File: config.mk
export PLATFORM = asap7
export DESIGN_NAME = prio_encoder_queue
export DESIGN_NICKNAME = d
export VERILOG_FILES = /design/src/rtl/prio_encoder_queue.sv
export SDC_FILE = /design/constraint.sdc
export NUM_CORES = 1
export LEC_CHECK = 0
export BUFFER_PORTS_ARGS = -buffer_cell BUFx2_ASAP7_75t_R
export CORE_MARGIN = 2
export CORE_UTILIZATION = 50
export CORNER = BC
export CTS_CLUSTER_DIAMETER = 5
export CTS_CLUSTER_SIZE = 14
export DETAILED_ROUTE_END_ITERATION = 6
export GPL_ROUTABILITY_DRIVEN = 0
export PLACE_DENSITY = 0.77
export SYNTH_ARGS = -nofsm -noshare
export SYNTH_HDL_FRONTEND = slang
export SYNTH_SLANG_ARGS = --single-unit
File: constraint.sdc
# times in ps, capacitances in fF
create_clock -name clk -period 260 [get_ports clk]
set_input_delay 26 -clock clk [delete_from_list [all_inputs] [get_ports clk]]
set_output_delay 26 -clock clk [all_outputs]
set_load 1 [all_outputs]
File: src/rtl/prio_encoder_queue.sv
// Purpose: queues single-cycle request pulses on N lines and emits one encoded index per grant.
// Latency: 1 cycle from req to out_valid when the output slot is free and no competitor wins.
// Backpressure: out_valid/out_ready; while stalled the output holds and new requests merge into pending.
module prio_encoder_queue #(
  parameter int N       = 8,
  parameter int IDX_W   = $clog2(N),
  parameter int RR_MODE = 0
) (
  input  logic             clk,
  input  logic             rst,
  input  logic [N-1:0]     req,
  output logic             out_valid,
  input  logic             out_ready,
  output logic [IDX_W-1:0] out_idx,
  output logic [N-1:0]     out_onehot,
  output logic [N-1:0]     pending,
  output logic             busy
);

  typedef enum logic {
    EMPTY = 1'b0,
    FULL  = 1'b1
  } state_t;

  state_t           state;
  logic [IDX_W-1:0] last_idx;

  logic [N-1:0]     cand;
  logic             cand_any;
  logic             slot_free;
  logic             grant;
  logic [IDX_W-1:0] win_idx;
  logic [N-1:0]     win_onehot;

  // Highest set index wins; later (higher) matches overwrite earlier ones.
  function automatic logic [IDX_W-1:0] hi_pick(input logic [N-1:0] c);
    logic [IDX_W-1:0] w;
    w = '0;
    for (int i = 0; i < N; i++) begin
      if (c[i]) w = IDX_W'(i);
    end
    return w;
  endfunction

  // Round-robin: first set index at offsets 1..N above last, wrapping.
  // Scanning offsets from far to near lets the nearest match overwrite.
  function automatic logic [IDX_W-1:0] rr_pick(input logic [N-1:0] c,
                                               input logic [IDX_W-1:0] last);
    logic [IDX_W-1:0] w;
    int               pos;
    w = '0;
    for (int o = N - 1; o >= 0; o--) begin
      pos = int'(last) + 1 + o;
      if (pos >= N) pos = pos - N;
      if (c[pos]) w = IDX_W'(pos);
    end
    return w;
  endfunction

  // Decode compares against every legal index so a stray code never indexes past N-1.
  function automatic logic [N-1:0] to_onehot(input logic [IDX_W-1:0] idx);
    logic [N-1:0] oh;
    oh = '0;
    for (int i = 0; i < N; i++) begin
      if (IDX_W'(i) == idx) oh[i] = 1'b1;
    end
    return oh;
  endfunction

  // Candidate set, slot availability and the winner for this cycle.
  always_comb begin
    cand      = pending | req;
    cand_any  = |cand;
    slot_free = (state == EMPTY) || out_ready;
    grant     = slot_free && cand_any;
    if (RR_MODE != 0) begin
      win_idx = rr_pick(cand, last_idx);
    end else begin
      win_idx = hi_pick(cand);
    end
    win_onehot = to_onehot(win_idx);
  end

  // Output slot state machine, pending queue and round-robin pointer.
  // A granted line is cleared from pending even if req re-asserts it this
  // cycle, so the grant consumes that request rather than leaving a copy.
  always_ff @(posedge clk or posedge rst) begin
    if (rst) begin
      state      <= EMPTY;
      out_idx    <= '0;
      out_onehot <= '0;
      pending    <= '0;
      last_idx   <= IDX_W'(N - 1);
    end else begin
      pending <= cand & ~(grant ? win_onehot : {N{1'b0}});
      if (grant) begin
        last_idx <= win_idx;
      end
      case (state)
        EMPTY: begin
          if (cand_any) begin
            state      <= FULL;
            out_idx    <= win_idx;
            out_onehot <= win_onehot;
          end
        end
        FULL: begin
          if (out_ready) begin
            if (cand_any) begin
              out_idx    <= win_idx;
              out_onehot <= win_onehot;
            end else begin
              state      <= EMPTY;
              out_idx    <= '0;
              out_onehot <= '0;
            end
          end
        end
        default: begin
          state      <= EMPTY;
          out_idx    <= '0;
          out_onehot <= '0;
        end
      endcase
    end
  end

  assign out_valid = (state == FULL);
  assign busy      = (|pending) || out_valid;

  // Structural invariants of the output slot.
  a_onehot_idle : assert property (@(posedge clk) disable iff (rst)
    !out_valid |-> (out_onehot == '0));
  a_onehot_match : assert property (@(posedge clk) disable iff (rst)
    out_valid |-> (out_onehot == to_onehot(out_idx)));
  a_idx_range : assert property (@(posedge clk) disable iff (rst)
    out_valid |-> (int'(out_idx) < N));
  a_hold_stall : assert property (@(posedge clk) disable iff (rst)
    (out_valid && !out_ready) |=> (out_valid && $stable(out_idx) && $stable(out_onehot)));

endmodule

After elaboration in Yosys (flattened, before gate mapping) --
Cells that the tools add are included.
Storage, ports and cells: register bits 20, word-level logic and storage cells 51, output and inout port bits 21
Cells by class: bitwise gates (word level) 4, muxes and demuxes 27, equal/unequal tests 9, reductions and logical operators 7
Operators by type and width (count):
- $mux 8 | 4
- $mux 3 | 8
- $pmux 8 s2 | 1
- $reduce_or 8->1 | 2
- $eq 3x3->1 const A | 4
- $mux 1 | 11
- $and 8x8->8 | 1
- $not 8->8 | 1
- $or 8x8->8 | 1
- $eq 2x3->1 const A | 2
- $pmux 3 s2 | 1
- $ne 2x2->1 const B | 2
- $eq 1x3->1 const A | 1
- $logic_not 3->1 | 1
- $logic_or 1x1->1 | 2
- $mux 2 | 1
- $pmux 1 s2 | 1
- $reduce_and 2->1 | 1
- $logic_and 1x1->1 | 1
- $not 1->1 | 1

Logic depth before layout (Yosys ltp) --
Gate-level depths: netlist of the first run.
depth in word-level cells 13, gate-level depth with buffers 5, depth with buffers taken out 5

Worst setup path before layout of the first run --
Ideal clock, no wire load.
path type reg-to-reg, start point reg pending[5], end point reg out_idx[2], cell stages (with the launch flop) 5, clock period less this slack 162.0 ps, arrival time 146.2 ps, setup slack 98.0 ps, setup time 15.8 ps, path buffers 0, path through DFFASRHQNx1 > AND4x2 > AND3x2 > AOI21x1 > OAI22x1
On the way: word-level cells in the longest chain between the ends 7, elaborated cells on any way between the ends 11
Ends and longest elaborated chain:
- from (decl) | RTL line 16 | output logic [N-1:0] pending,
- from (signal assigned) | RTL line 95 | pending <= cand & ~(grant ? win_onehot : {N{1'b0}});
- $or 8x8->8 (*) | RTL line 72 | cand = pending | req;
- $mux 3 (3 in series) | RTL line 40 | if (c[i]) w = IDX_W'(i);
- $mux 3 | RTL line 109 | if (cand_any) begin
- $mux 3 | RTL line 108 | if (out_ready) begin
- $pmux 3 s2 | RTL line 99 | case (state)
- to (signal assigned) | RTL line 103 | out_idx <= win_idx;
- to (signal assigned) | RTL line 110 | out_idx <= win_idx;
- to (decl) | RTL line 14 | output logic [IDX_W-1:0] out_idx,
Every way passes the cells marked *; elsewhere a longest branch is shown, timed or not. The select of a mux whose other input is x is not followed. A chain may end at the register's enable or synchronous reset.

Final worst setup path of the first run --
start point reg state (netlist: out_valid), end point reg out_idx[1]
On the way: word-level cells in the longest chain between the ends 3, elaborated cells on any way between the ends 5
Ends and longest elaborated chain:
- from (decl) | RTL line 25 | state_t state;
- from (signal assigned) | RTL line 89 | state <= EMPTY;
- from (signal assigned) | RTL line 102 | state <= FULL;
- from (signal assigned) | RTL line 113 | state <= EMPTY;
- $not 1->1
- $ne 2x2->1 (no line)
- $reduce_and 2->1 (no line)
Parallel ways exist; a longest one is shown, timed or not.

==> results of run 1 <==
==> path summary, 6_finish.rpt <==
| check | start | end | slack [ps] |
|---|---|---|---|
| max | out_valid$_DFF_PP0_ | out_idx[1]$_DFFE_PP0P_ | 73 |
| min | req[0] | pending[0]$_DFF_PP0_ | 4 |
| max reg2reg | out_valid$_DFF_PP0_ | out_idx[1]$_DFFE_PP0P_ | 73 |
| min reg2reg | out_onehot[1]$_DFFE_PP0P_ | out_onehot[1]$_DFFE_PP0P_ | 39 |
| max in group asynchronous | rst | out_valid$_DFF_PP0_ | 223 |
| min in group asynchronous | rst | pending[4]$_DFF_PP0_ | 16 |
==> metrics by stage <==
stage | cell area, um^2 | cells
final | 19.8 | 201
after global routing | 19.8 | 201
after CTS | 19.8 | 201
after detailed placement | 19.4 | 197
after global placement | 19.4 | 197
after floorplan | 16.1 | 129
==> kinds of logic (layout without fill, tap and decap cells) <==
logic type	after synthesis	after routing	share of synthesized area
flip-flops	20	20	0.496
AND/OR/NAND/NOR	30	30	0.192
AO/OA/AOI/OAI	25	25	0.201
buffers and inverters	34	68	0.108
other	1	20	0.00286
==> report_power, final <==
group / leakage, uW / switching (uW) / internal [uW]
Clock: 0.000283 / 36.2 / 33.0
Sequential: 0.00236 / 3.49 / 91.7
Combinational: 0.00718 / 18.0 / 11.8
==> critical path: cells and delay by family (launching register included) <==
kind	cells	cell delay, ps
AOI/OAI and AO/OA	2	78
and+or+nand+nor	1	40
DFF	1	57
==> layout by cell type, fill, tap and decap left out, types with 3 or more instances in the layout <==
cell         instances
BUFx2               34
OA21x2               8
OR3x1                4
OAI22x1              4
NAND2x1              3
DFFASRHQNx1         20
AND2x2               4
TIEHIx1             20
INVx2                6
AND4x1               3
INVx1               27
AND4x2               3
OAI21x1              4
OR4x1                7
==> flip-flops by register name, indices dropped and copies added, names as in the netlist <==
register / cells
pending: 8
out_idx: 3
out_onehot: 8
out_valid: 1
==> routing by layer <==
metal | share of wire | up-vias | GRT usage
M1 | - | 452 | -
M2 | 0.37 | 598 | 0.0873
M3 | 0.47 | 62 | 0.0802
M4 | 0.082 | 24 | 0.0186
M5 | 0.073 | 0 | 0.0215
M6 | 0 | 0 | 0
M7 | 0 | - | 0
==> area by class of cell <==
class                           instances  area share
Clock buffer                            4      0.0199
Tie cell                               20      0.0443
Multi-Input combinational cell         55       0.304
Inverter                               33      0.0775
Timing Repair Buffer                   31       0.114
Sequential cell                        20       0.384
Tap cell                               38      0.0561
==> metrics.md, run 1 <==
| Metric | Value |
|---|---|
| Max-slew violation count | 0 |
| Layout cell share with drive strength beyond 1 | 0.374 |
| Final wirelength | 316 um |
| CP peak stage delay | 57 ps |
| Antenna Cells | 0 |
| Place WS | 74.9 ps |
| Post-Syn Area per Cell | 0.139 um^2 |
| Max clock buf depth | 2 |
| Final Power | 194 uW |
| Grt total ovfl | 0 |
| Rel. slew slack | 0.623 |
| Reg clk slew, reported paths | approximately 26 ps |
| WL M2 | between 100 and 150 um |
| Fillers | 161 |
| Final Hold Fails | 0 |
| Multi-input logic area | 6.01 um^2 |
| Pre-Repair DR Iteration Count | 3 |
| Num Clock Sinks | 20 |
| Min cycle time layout | between 150 and 200 ps |
| Post-synthesis sequential area ratio | 0.496 |
| Post-CTS resize count | 0 |
| Crit path DAT | approximately 210 ps |
| WHS | 4.17 ps |
| Unique masters post-synth | 25 |
| Synth top area cells | DFFASRHQNx1 (50%), INVx1 (7.7%), OA21x2 (5.3%), OR4x1 (4.7%), OAI22x1 (3.8%) |
| Via density | roughly 5.7 |
| Worst-Margin Slew | between 100 and 150 ps |
| Run status | complete, no violations |
| Syn Inst Count | 110 |
| Unrepaired setup endpoints after global routing | false |
| M4 wire length | 26 um |
| Mapped Area | approximately 15 um^2 |
| Final ANT Viol Nets | 0 |
| Area share of the largest cell type after synthesis | 0.496 |
| Clock Root Buffer | BUFx2 |
| CTS tree | built |
| Setup TNS | 0 ps |
| Slowest cell on the critical path | DFFASRHQNx1 |
| Starting Density | 0.546 |
| Wire length on M3 | 148 um |
| Die height | 9.53 um |
| Worst VDD drop | 4.60 mV |
| Setup WS post-layout | 72.5 ps |
| Critical Path Start Type | flop |
| Synthesized flop and latch total | 20 |
| Clock latency on the worst-skew pair | 34 ps |
| Vias in the first global route | 1091 |
| Die area | 90.8 um^2 |
| Row Count | 19 |
| Hold Buf Count CTS | 0 |
| I/O Buffers | 31 |
| Synth Flop Type | DFFASRHQNx1 |
| Die width | 9.53 um |
| Post-CTS Setup Inserts | 0 |
| CP max FO | 13 |
| Htree depth | 1 |
| Final setup fails | 0 |
| DRC viols | 0 |
| Fin nets | approximately 180 |
| Final core utilization | 0.706 |
| Drt first-iter violations | 24 |
| CP Cell Sequence | NOR2x1 -> AOI21x1 -> OA21x2 |
| WL/cell | approximately 1.6 um |
| Ys Warns | 1 |
| Core area | approximately 28 um^2 |
| Biggest area consumer among synthesized cells | DFFASRHQNx1 |
| Ys async rst share | 1.00 |
| First-pass GRT wire length | around 510 um |
| Register area | 7.58 um^2 |
| Crit end category | flop |
| Io pins | 32 |
| Hpwl dp | 269 um |
| Crit path kind | flop to flop |
| Hold Crit Class | input port to flop |
| Max-Cap Viols | 0 |
| Hold depth | 2 |
| Pwr dens | 9830 nW/um^2 |
| Count leader, synth | INVx1 |
| Tcrit/Tclk final | 0.721 |
| Worst Skew | 2.76 ps |
| Leakage power | slightly below 0.01 uW |
| CP required | 284 ps |
| Total CTS buffers | 3 |
| Area Growth Syn to Fin | 29.3% |
| Gr usage total | 0.0423 |
| Vias | 1136 |
| Max frequency | 5330 MHz |
| Most frequent cells after synthesis | INVx1 (27), DFFASRHQNx1 (20), OA21x2 (8) |
| Largest net degree at the start of global routing | 21 |
| Reg2Reg Depth | 3 |
(Power assumes the default switching activity.)
==> inputs of run 2 (changes only) <==
--- a/config.mk
+++ b/config.mk
@@ -5,6 +5,7 @@
 export SDC_FILE = /design/constraint.sdc
 export NUM_CORES = 1
 export LEC_CHECK = 0
+export ABC_AREA = 1
 export BUFFER_PORTS_ARGS = -buffer_cell BUFx2_ASAP7_75t_R
 export CORE_MARGIN = 2
 export CORE_UTILIZATION = 50
@@ -13,7 +14,7 @@
 export CTS_CLUSTER_SIZE = 14
 export DETAILED_ROUTE_END_ITERATION = 6
 export GPL_ROUTABILITY_DRIVEN = 0
-export PLACE_DENSITY = 0.77
+export PLACE_DENSITY = 0.75
 export SYNTH_ARGS = -nofsm -noshare
 export SYNTH_HDL_FRONTEND = slang
 export SYNTH_SLANG_ARGS = --single-unit
==> constraint.sdc (replaced) <==
# times in ps, capacitances in fF
create_clock -name clk -period 175 [get_ports clk]
set_input_delay 17.5 -clock clk [delete_from_list [all_inputs] [get_ports clk]]
set_output_delay 17.5 -clock clk [all_outputs]
set_load 1 [all_outputs]
==> run 2 against run 1 <==
- the flow now finishes with violations (setup timing)
- non-clock buffer count rose by 24
- clock skew rose by 1.1 ps
- synthesized area rose by 21%
- cell count rose by 29%
- worst hold slack got worse by 0.91 ps
- sequential share of layout area fell by 8.6 points
- via count rose by 21%
- synthesized cell count rose by 27%
- clock-buffer cell count fell by 1
- register-to-register slack got worse by 72 ps
- critical endpoint is now busy
==> metrics.md, run 2 <==
| Metric | Value |
|---|---|
| Run status | finished, violations left |
| Violated checks | setup timing |
| Htree depth | 1 (unchanged) |
| I/O Buffers | 31 (unchanged) |
| Reg2Reg Depth | 8 (+5) |
| Crit path buf inv count | 3 (+3) |
| Clock latency on the worst-skew pair | 35 ps (about the same) |
| Layout cell share with drive strength beyond 1 | 0.417 (+0.0432) |
| Vias | 1380 (+21%) |
| CP required | 158 ps (-127 ps) |
| Setup WS post-layout | -15.2 ps (-87.7 ps) |
| WL/cell | 1.58 um (+0.55%) |
| Synth top area cells | DFFASRHQNx1 (41%), NOR2x1 (10%), NAND2x1 (8.5%), NAND2x2 (7.1%), OAI21x1 (6.9%) |
| CP Cell Sequence | INVx2 -> BUFx3 -> OR4x1 -> OR4x1 -> BUFx3 |
| Fin nets | 230 (+31%) |
| Post-Syn Area per Cell | 0.132 um^2 (-4.6%) |
| Grt total ovfl | 0 (unchanged) |
| WL M2 | 156 um (+33%) |
| Crit end category | output port |
| Final wirelength | 411 um (+30%) |
| CP delay by family, top | simple AND/OR/NAND/NOR gates |
| Core area | 34.0 um^2 (+21%) |
| Row Count | 21 (+2) |
| Die width | 10.1 um (+5.9%) |
| Worst-Margin Slew | 125 ps (+3.84 ps) |
| Clk pwr share | 0.275 (-0.081) |
| FF-to-FF Start | pending[5]$_DFF_PP0_ |
| End of the critical path | busy |
| Reg clk slew, reported paths | 28 ps (+3 ps) |
| Hpwl dp | 348 um (+29%) |
| CTS tree | built |
| Io pins | 32 (unchanged) |
| Biggest area consumer among synthesized cells | DFFASRHQNx1 |
| Pre-Repair DR Iteration Count | 3 (unchanged) |
| CP peak stage delay | 49 ps (-8 ps) |
| Internal power | 195 uW (+43%) |
| Design Area, Final | 25.4 um^2 (+29%) |
| Max frequency | 5260 MHz |
| Worst Skew | 3.90 ps (+1.15 ps) |
| Synthesized flop and latch total | 20 (unchanged) |
| Antenna Cells | 0 (unchanged) |
| Final setup fails | 1 (+1) |
| R2r setup slk | 0.2 ps (-72 ps) |
| Num Clock Sinks | 20 (unchanged) |
| Largest net degree at the start of global routing | 21 (unchanged) |
| Leakage power | 0.0144 uW (+47%) |
| Unique masters post-synth | 17 (-32%) |
| Ys Warns | 1 (unchanged) |
| Vias in the first global route | 1375 (+26%) |
| Regs by FF count | out_onehot (8), pending (8), out_idx (3) |
| Via density | 5.31 (-6.1%) |
| Place WS | -0.394 ps (-75.2 ps) |
| Sw power | 106 uW (+84%) |
| Worst VDD drop | 3.94 mV (-14%) |
| Die area | 102 um^2 (+12%) |
| Layout Cells excl Fill | 260 (+29%) |
| Most frequent cells after synthesis | NOR2x1 (22), DFFASRHQNx1 (20), INVx1 (18), NAND2x1 (18), INVx2 (13) |
| Die height | 10.1 um (+5.9%) |
| Commonest non-fill, non-tap cell in the layout | BUFx2 |
| Top sig layer | M5 |
| CP Depth | 5 (+2) |
| Drt first-iter violations | 23 (-4.2%) |
| Post-synthesis sequential area ratio | 0.409 (-0.0874) |
| Total CTS buffers | 3 (unchanged) |
| Reg2Reg Capture Point | out_idx[0]$_DFFE_PP0P_ |
| First-pass GRT wire length | 664 um (+31%) |
| Count leader, synth | NOR2x1 |
| Pwr dens | 11800 nW/um^2 (+20%) |
| Critical Path Start Type | flop |
| Comb power frac | 0.258 (+0.104) |
| Gr usage total | 0.0509 (+0.00867) |
| Tcrit/Tclk final | 1.09 |
| Rel. slew slack | 0.611 (-0.0120) |
| CP max FO | 2 (-11) |
| Min cycle time layout | 190 ps |
| M4 wire length | 32 um (+23%) |
| HP Start | req[7] |
| Synth Flop Type | DFFASRHQNx1 |
| Clock Root Buffer | BUFx2 |
| Unrepaired setup endpoints after global routing | true |
| Max-slew violation count | 0 (unchanged) |
| Syn Inst Count | 140 (+27%) |
| Mapped Area | 18.5 um^2 (+21%) |
| Final ANT Viol Nets | 0 (unchanged) |
| Max-Cap Viols | 0 (unchanged) |
| Starting Density | 0.546 (about the same) |
| Ys async rst share | 1.00 (unchanged) |
| Hold Crit Class | input port to flop |
| Seq pwr share | 0.466 (-0.024) |
| Crit. Startpoint | pending[4]$_DFF_PP0_ |
| Switching Share | 0.353 (+0.0562) |
| Area share of the largest cell type after synthesis | 0.409 (-0.0874) |
| Max clock buf depth | 2 (unchanged) |
| Slowest cell on the critical path | DFFASRHQNx1 |
| Placed cells | 246 (+25%) |
| Final Hold Fails | 0 (unchanged) |
| Commonest non-fill, non-tap cells in the layout | BUFx2 (34), BUFx3 (22), NOR2x1 (21) |
| Wire length on M3 | 205 um (+39%) |
| Crit path kind | flop to output port |
| DRC viols | 0 (unchanged) |
| Cell Area, Placed | 24.1 um^2 (+25%) |
| Crit path DAT | 173 ps (-39 ps) |
| Area Growth Syn to Fin | 37.1% |
==> run 2: cell count changes after synthesis, moves of 4 or more <==
cell	before	now
AOI21x1	2	6
INVx1	27	18
INVx2	6	13
NAND2x1	3	18
NAND2x2	0	9
NAND3x1	0	5
NOR2x1	2	22
OA21x2	8	0
OAI21x1	4	11
OAI22x1	4	0
==> run 2: how the worst min path moves through the flow <==
stage	to	slack, ps	cells after the start
after global routing	out_onehot[6]$_DFFE_PP0P_	3	3
after detailed placement	out_idx[2]$_DFFE_PP0P_	38	1
after CTS	out_onehot[6]$_DFFE_PP0P_	3	3
after floorplan	out_onehot[6]$_DFFE_PP0P_	25	2
after global placement	out_idx[2]$_DFFE_PP0P_	38	1
final	out_onehot[6]$_DFFE_PP0P_	3	3
==> run 2: power by group through the flow <==
stage	combinational, uW	sequential [uW]	clock, uW
floorplan	43.4	145	0
global placement	69.2	145	0
detailed placement	70.0	146	0
CTS	75.5	141	85.1
global route	81.6	141	91.5
finish	77.7	140	82.9
==> run 2: timing repair <==
action,in CTS,in global routing
resized for setup,3,1
hold endpoints to repair,1,0
pin swaps,2,7
setup buffers,7,2
hold buffers,1,0
setup endpoints to repair,5,14
==> run 2: cells by family (layout without fill, tap and decap cells) <==
group | after synthesis | count (layout) | share of synthesized area
flip-flops | 20 | 20 | 0.409
AO/OA/AOI/OAI | 17 | 17 | 0.107
AND/OR/NAND/NOR | 69 | 69 | 0.391
buffers and inverters | 33 | 92 | 0.0912
other | 1 | 20 | 0.00236
==> run 2: per-layer routing <==
| layer | vias to the layer above | GRT usage |
|---|---|---|
| M1 | 555 | - |
| M2 | 740 | 0.103 |
| M3 | 67 | 0.110 |
| M4 | 18 | 0.0181 |
| M5 | 0 | 0.0157 |
| M6 | 0 | 0 |
| M7 | - | 0 |
==> run 2: worst reg2reg max path, stage delays in order (launching register included) <==
cell,delay (ps)
DFFASRHQNx1,53
BUFx3,20
NAND2x2,11
NOR2x2,14
NAND2x2,12
OAI21x1,13
NAND2x2,20
NAND2x1,10
NAND2x1,8
==> run 2: through the flow <==
| stage | hold slack [ps] | TNS (ps) | power, uW | util |
|---|---|---|---|---|
| after CTS | 2.77 | -17.5 | 301 | 0.741 |
| after global routing | 3.08 | -55.7 | 314 | 0.748 |
| after detailed placement | 38.2 | -0.566 | 216 | 0.710 |
| final | 3.26 | -15.2 | 301 | 0.748 |
| after global placement | 37.9 | 0 | 215 | 0.710 |
| after floorplan | 24.8 | -17.5 | 189 | - |
==> run 2: area by class of cell <==
type	instances	area, um^2
multi-input cells	86	9.29
clock inverters	1	0.0729
flip-flops and latches	20	7.58
fillers	198	8.56
repair buffers	55	4.48
well taps	42	1.22
inverters	33	1.69
clock buffers	3	0.219
tie cells	20	0.875
==> inputs of run 3 (changes only) <==
--- a/config.mk
+++ b/config.mk
@@ -7,7 +7,6 @@
 export LEC_CHECK = 0
 export ABC_AREA = 1
 export BUFFER_PORTS_ARGS = -buffer_cell BUFx2_ASAP7_75t_R
-export CORE_MARGIN = 2
 export CORE_UTILIZATION = 50
 export CORNER = BC
 export CTS_CLUSTER_DIAMETER = 5
@@ -15,6 +14,7 @@
 export DETAILED_ROUTE_END_ITERATION = 6
 export GPL_ROUTABILITY_DRIVEN = 0
 export PLACE_DENSITY = 0.75
+export REMOVE_ABC_BUFFERS = 1
 export SYNTH_ARGS = -nofsm -noshare
 export SYNTH_HDL_FRONTEND = slang
 export SYNTH_SLANG_ARGS = --single-unit
==> run 3 against run 2 <==
- the run still ends with setup timing unresolved
- wire length shrank 10%
- via count is essentially flat
- sequential power is essentially flat
- sequential share of layout area shrank 0.17 points
- clock skew shrank 1.2 ps
- first-iteration DRC count shrank 61%
- worst setup slack gained 3.7 ps
- maximum frequency grew 2.0%
- core utilization shrank 3.6 points
- non-clock buffer count shrank 1
- cell count is the same
==> metrics.md, run 3 (synthesis gave the netlist of run 2 again) <==
| Metric | Value |
|---|---|
| Antenna Cells | 0 (unchanged) |
| Die width | 8.09 um (-20%) |
| Clock latency on the worst-skew pair | 34 ps (-2 ps) |
| Total CTS buffers | 3 (unchanged) |
| Final setup fails | 7 (+6) |
| Violated checks | setup timing |
| Setup WS post-layout | -11.5 ps (+3.70 ps) |
| Grt total ovfl | 0 (unchanged) |
| CP Cell Sequence | INVx2 -> BUFx3 -> OR4x1 -> OR4x1 -> BUFx3 |
| Cell Area, Placed | 24.0 um^2 (-0.72%) |
| Final Power | 290 uW (-3.7%) |
| Run status | finished, violations left |
| Hpwl dp | 293 um (-16%) |
| CP max FO | 2 (unchanged) |
| Largest net degree at the start of global routing | 21 (unchanged) |
| CTS tree | built |
| M4 wire length | 29 um (-9.4%) |
| Via density | 5.30 (about the same) |
| Final Hold Fails | 0 (unchanged) |
| CP delay by family, top | flip-flops |
| Layout cell share with drive strength beyond 1 | 0.431 (+0.0131) |
| Crit path kind | flop to output port |
| Pre-Repair DR Iteration Count | 3 (unchanged) |
| Starting Density | 0.516 (-0.0295) |
| Max-Cap Viols | 0 (unchanged) |
| Num Clock Sinks | 20 (unchanged) |
| Tcrit/Tclk final | 1.07 (-0.0211) |
| First-pass GRT wire length | 595 um (-10%) |
| Design Area, Final | 25.6 um^2 (+0.57%) |
| Max clock buf depth | 2 (unchanged) |
| Worst VDD drop | 3.57 mV (-9.3%) |
| Final ANT Viol Nets | 0 (unchanged) |
| Clock Root Buffer | BUFx2 |
| Drt first-iter violations | 9 (-61%) |
| Layout Cells excl Fill | 260 (unchanged) |
| Slowest cell on the critical path | DFFASRHQNx1 |
| Wire length on M3 | 184 um (-10%) |
| Leakage power | 0.0148 uW (+2.2%) |
| Unrepaired setup endpoints after global routing | true |
| Crit end category | output port |
| Row Count | 22 (+4.8%) |
| Area Growth Syn to Fin | 37.9% |
| Gr usage total | 0.0715 (+0.0205) |
| R2r setup slk | -4 ps (-4 ps) |
| Worst-Margin Slew | 124 ps (-0.485 ps) |
| Die area | 65.4 um^2 (-36%) |
| Hold Crit Class | input port to flop |
| Io pins | 32 (unchanged) |
| I/O Buffers | 31 (unchanged) |
| Vias | 1379 (-0.072%) |
| Crit path buf inv count | 3 (unchanged) |
| Max-slew violation count | 0 (unchanged) |
| CP peak stage delay | 53 ps (+4 ps) |
| Min cycle time layout | 187 ps (-3.70 ps) |
| Die height | 8.09 um (-20%) |
| Core area | 35.9 um^2 (+5.7%) |
| Crit path DAT | 169 ps (-4 ps) |
| Final wirelength | 370 um (-10%) |
| Max frequency | 5360 MHz (+2.0%) |
| Worst Skew | 2.67 ps (-1.23 ps) |
| Hold Buf Count CTS | 0 (-1) |
| DRC viols | 0 (unchanged) |
| WL/cell | 1.42 um (-10%) |
| Placed cells | 246 (unchanged) |
| WL M2 | 137 um (-12%) |
| Pwr dens | 11300 nW/um^2 (-4.3%) |
| Rel. slew slack | 0.612 (+0.00152) |
| Regs by FF count | out_onehot (8), pending (8), out_idx (3) |
| Vias in the first global route | 1360 (-1.1%) |
| Fin nets | 229 (-0.43%) |
| Critical Path Start Type | flop |
| CP required | 158 ps (about the same) |
| Reg clk slew, reported paths | 24 ps (-5 ps) |
| Commonest non-fill, non-tap cell in the layout | BUFx2 |
| Htree depth | 1 (unchanged) |
| Commonest non-fill, non-tap cells in the layout | BUFx2 (33), BUFx3 (22), DFFASRHQNx1 (20), TIEHIx1 (20) |
==> run 3: changes by cell type in the layout (fill, tap and decap cells not counted), sizes merged <==
cell / before / now
BUF: 58 / 57
INV: 34 / 33
==> run 3: repair_timing <==
action | in CTS | in global routing
setup buffers | 3 | 8
setup endpoints to repair | 5 | 16
pin swaps | 8 | 15
resized for setup | 5 | 3
==> run 3: metrics by stage <==
| step | util | TNS, ps | worst slack (ps) | hold WS, ps |
|---|---|---|---|---|
| 3_3_place_gp | 0.667 | 0 | 3.70 | 37.9 |
| 5_1_grt | 0.712 | -77.5 | -17.9 | 1.78 |
| 2_1_floorplan | - | -30.8 | -11.4 | 24.8 |
| 3_5_place_dp | 0.667 | -2.73 | -1.41 | 38.6 |
| 4_1_cts | 0.687 | -19.4 | -15.9 | 1.85 |
| 6_report | 0.712 | -24.7 | -11.5 | 2.80 |
==> run 3: final timing paths <==
| path | startpoint | to | depth (start not counted) |
|---|---|---|---|
| worst min register to register | out_onehot[4]$_DFFE_PP0P_ | out_onehot[4]$_DFFE_PP0P_ | 1 |
| worst min-delay path | req[1] | pending[1]$_DFF_PP0_ | 3 |
| worst max register to register | pending[4]$_DFF_PP0_ | pending[2]$_DFF_PP0_ | 8 |
| worst max-delay path | pending[4]$_DFF_PP0_ | busy | 5 |
| min in group asynchronous | rst | out_onehot[4]$_DFFE_PP0P_ | 2 |
| max in group asynchronous | rst | out_onehot[6]$_DFFE_PP0P_ | 2 |
==> run 3: where the power goes <==
group          total (uW)  switching (uW)  internal [uW]
Sequential            140            3.71            137
Combinational        75.7            45.9           29.8
Clock                73.8            50.2           23.5
==> run 3: worst register-to-register path, stage by stage (launching register included) <==
cell and delay (ps):
DFFASRHQNx1 53, INVx2 8, BUFx3 15, NOR2x2 10
NAND2x2 11, NOR2x2 13, AOI21x1 22, NAND2x1 19
AND2x2 17
==> run 3: area by class of cell <==
| type | count | area [um^2] |
|---|---|---|
| Clock buffer | 3 | 0.219 |
| Timing Repair Buffer | 54 | 4.40 |
| Tie cell | 20 | 0.875 |
| Inverter | 33 | 1.69 |
| Fill cell | 205 | 10.4 |
| Tap cell | 44 | 1.28 |
| Sequential cell | 20 | 7.58 |
| Multi-Input combinational cell | 86 | 9.52 |
==> run 3: metal layers <==
metal  GRT usage  part of all wire
M2         0.153              0.37
M3         0.142              0.50
M4        0.0225             0.078
M5        0.0334             0.049
M6             0                 0
M7             0                 0
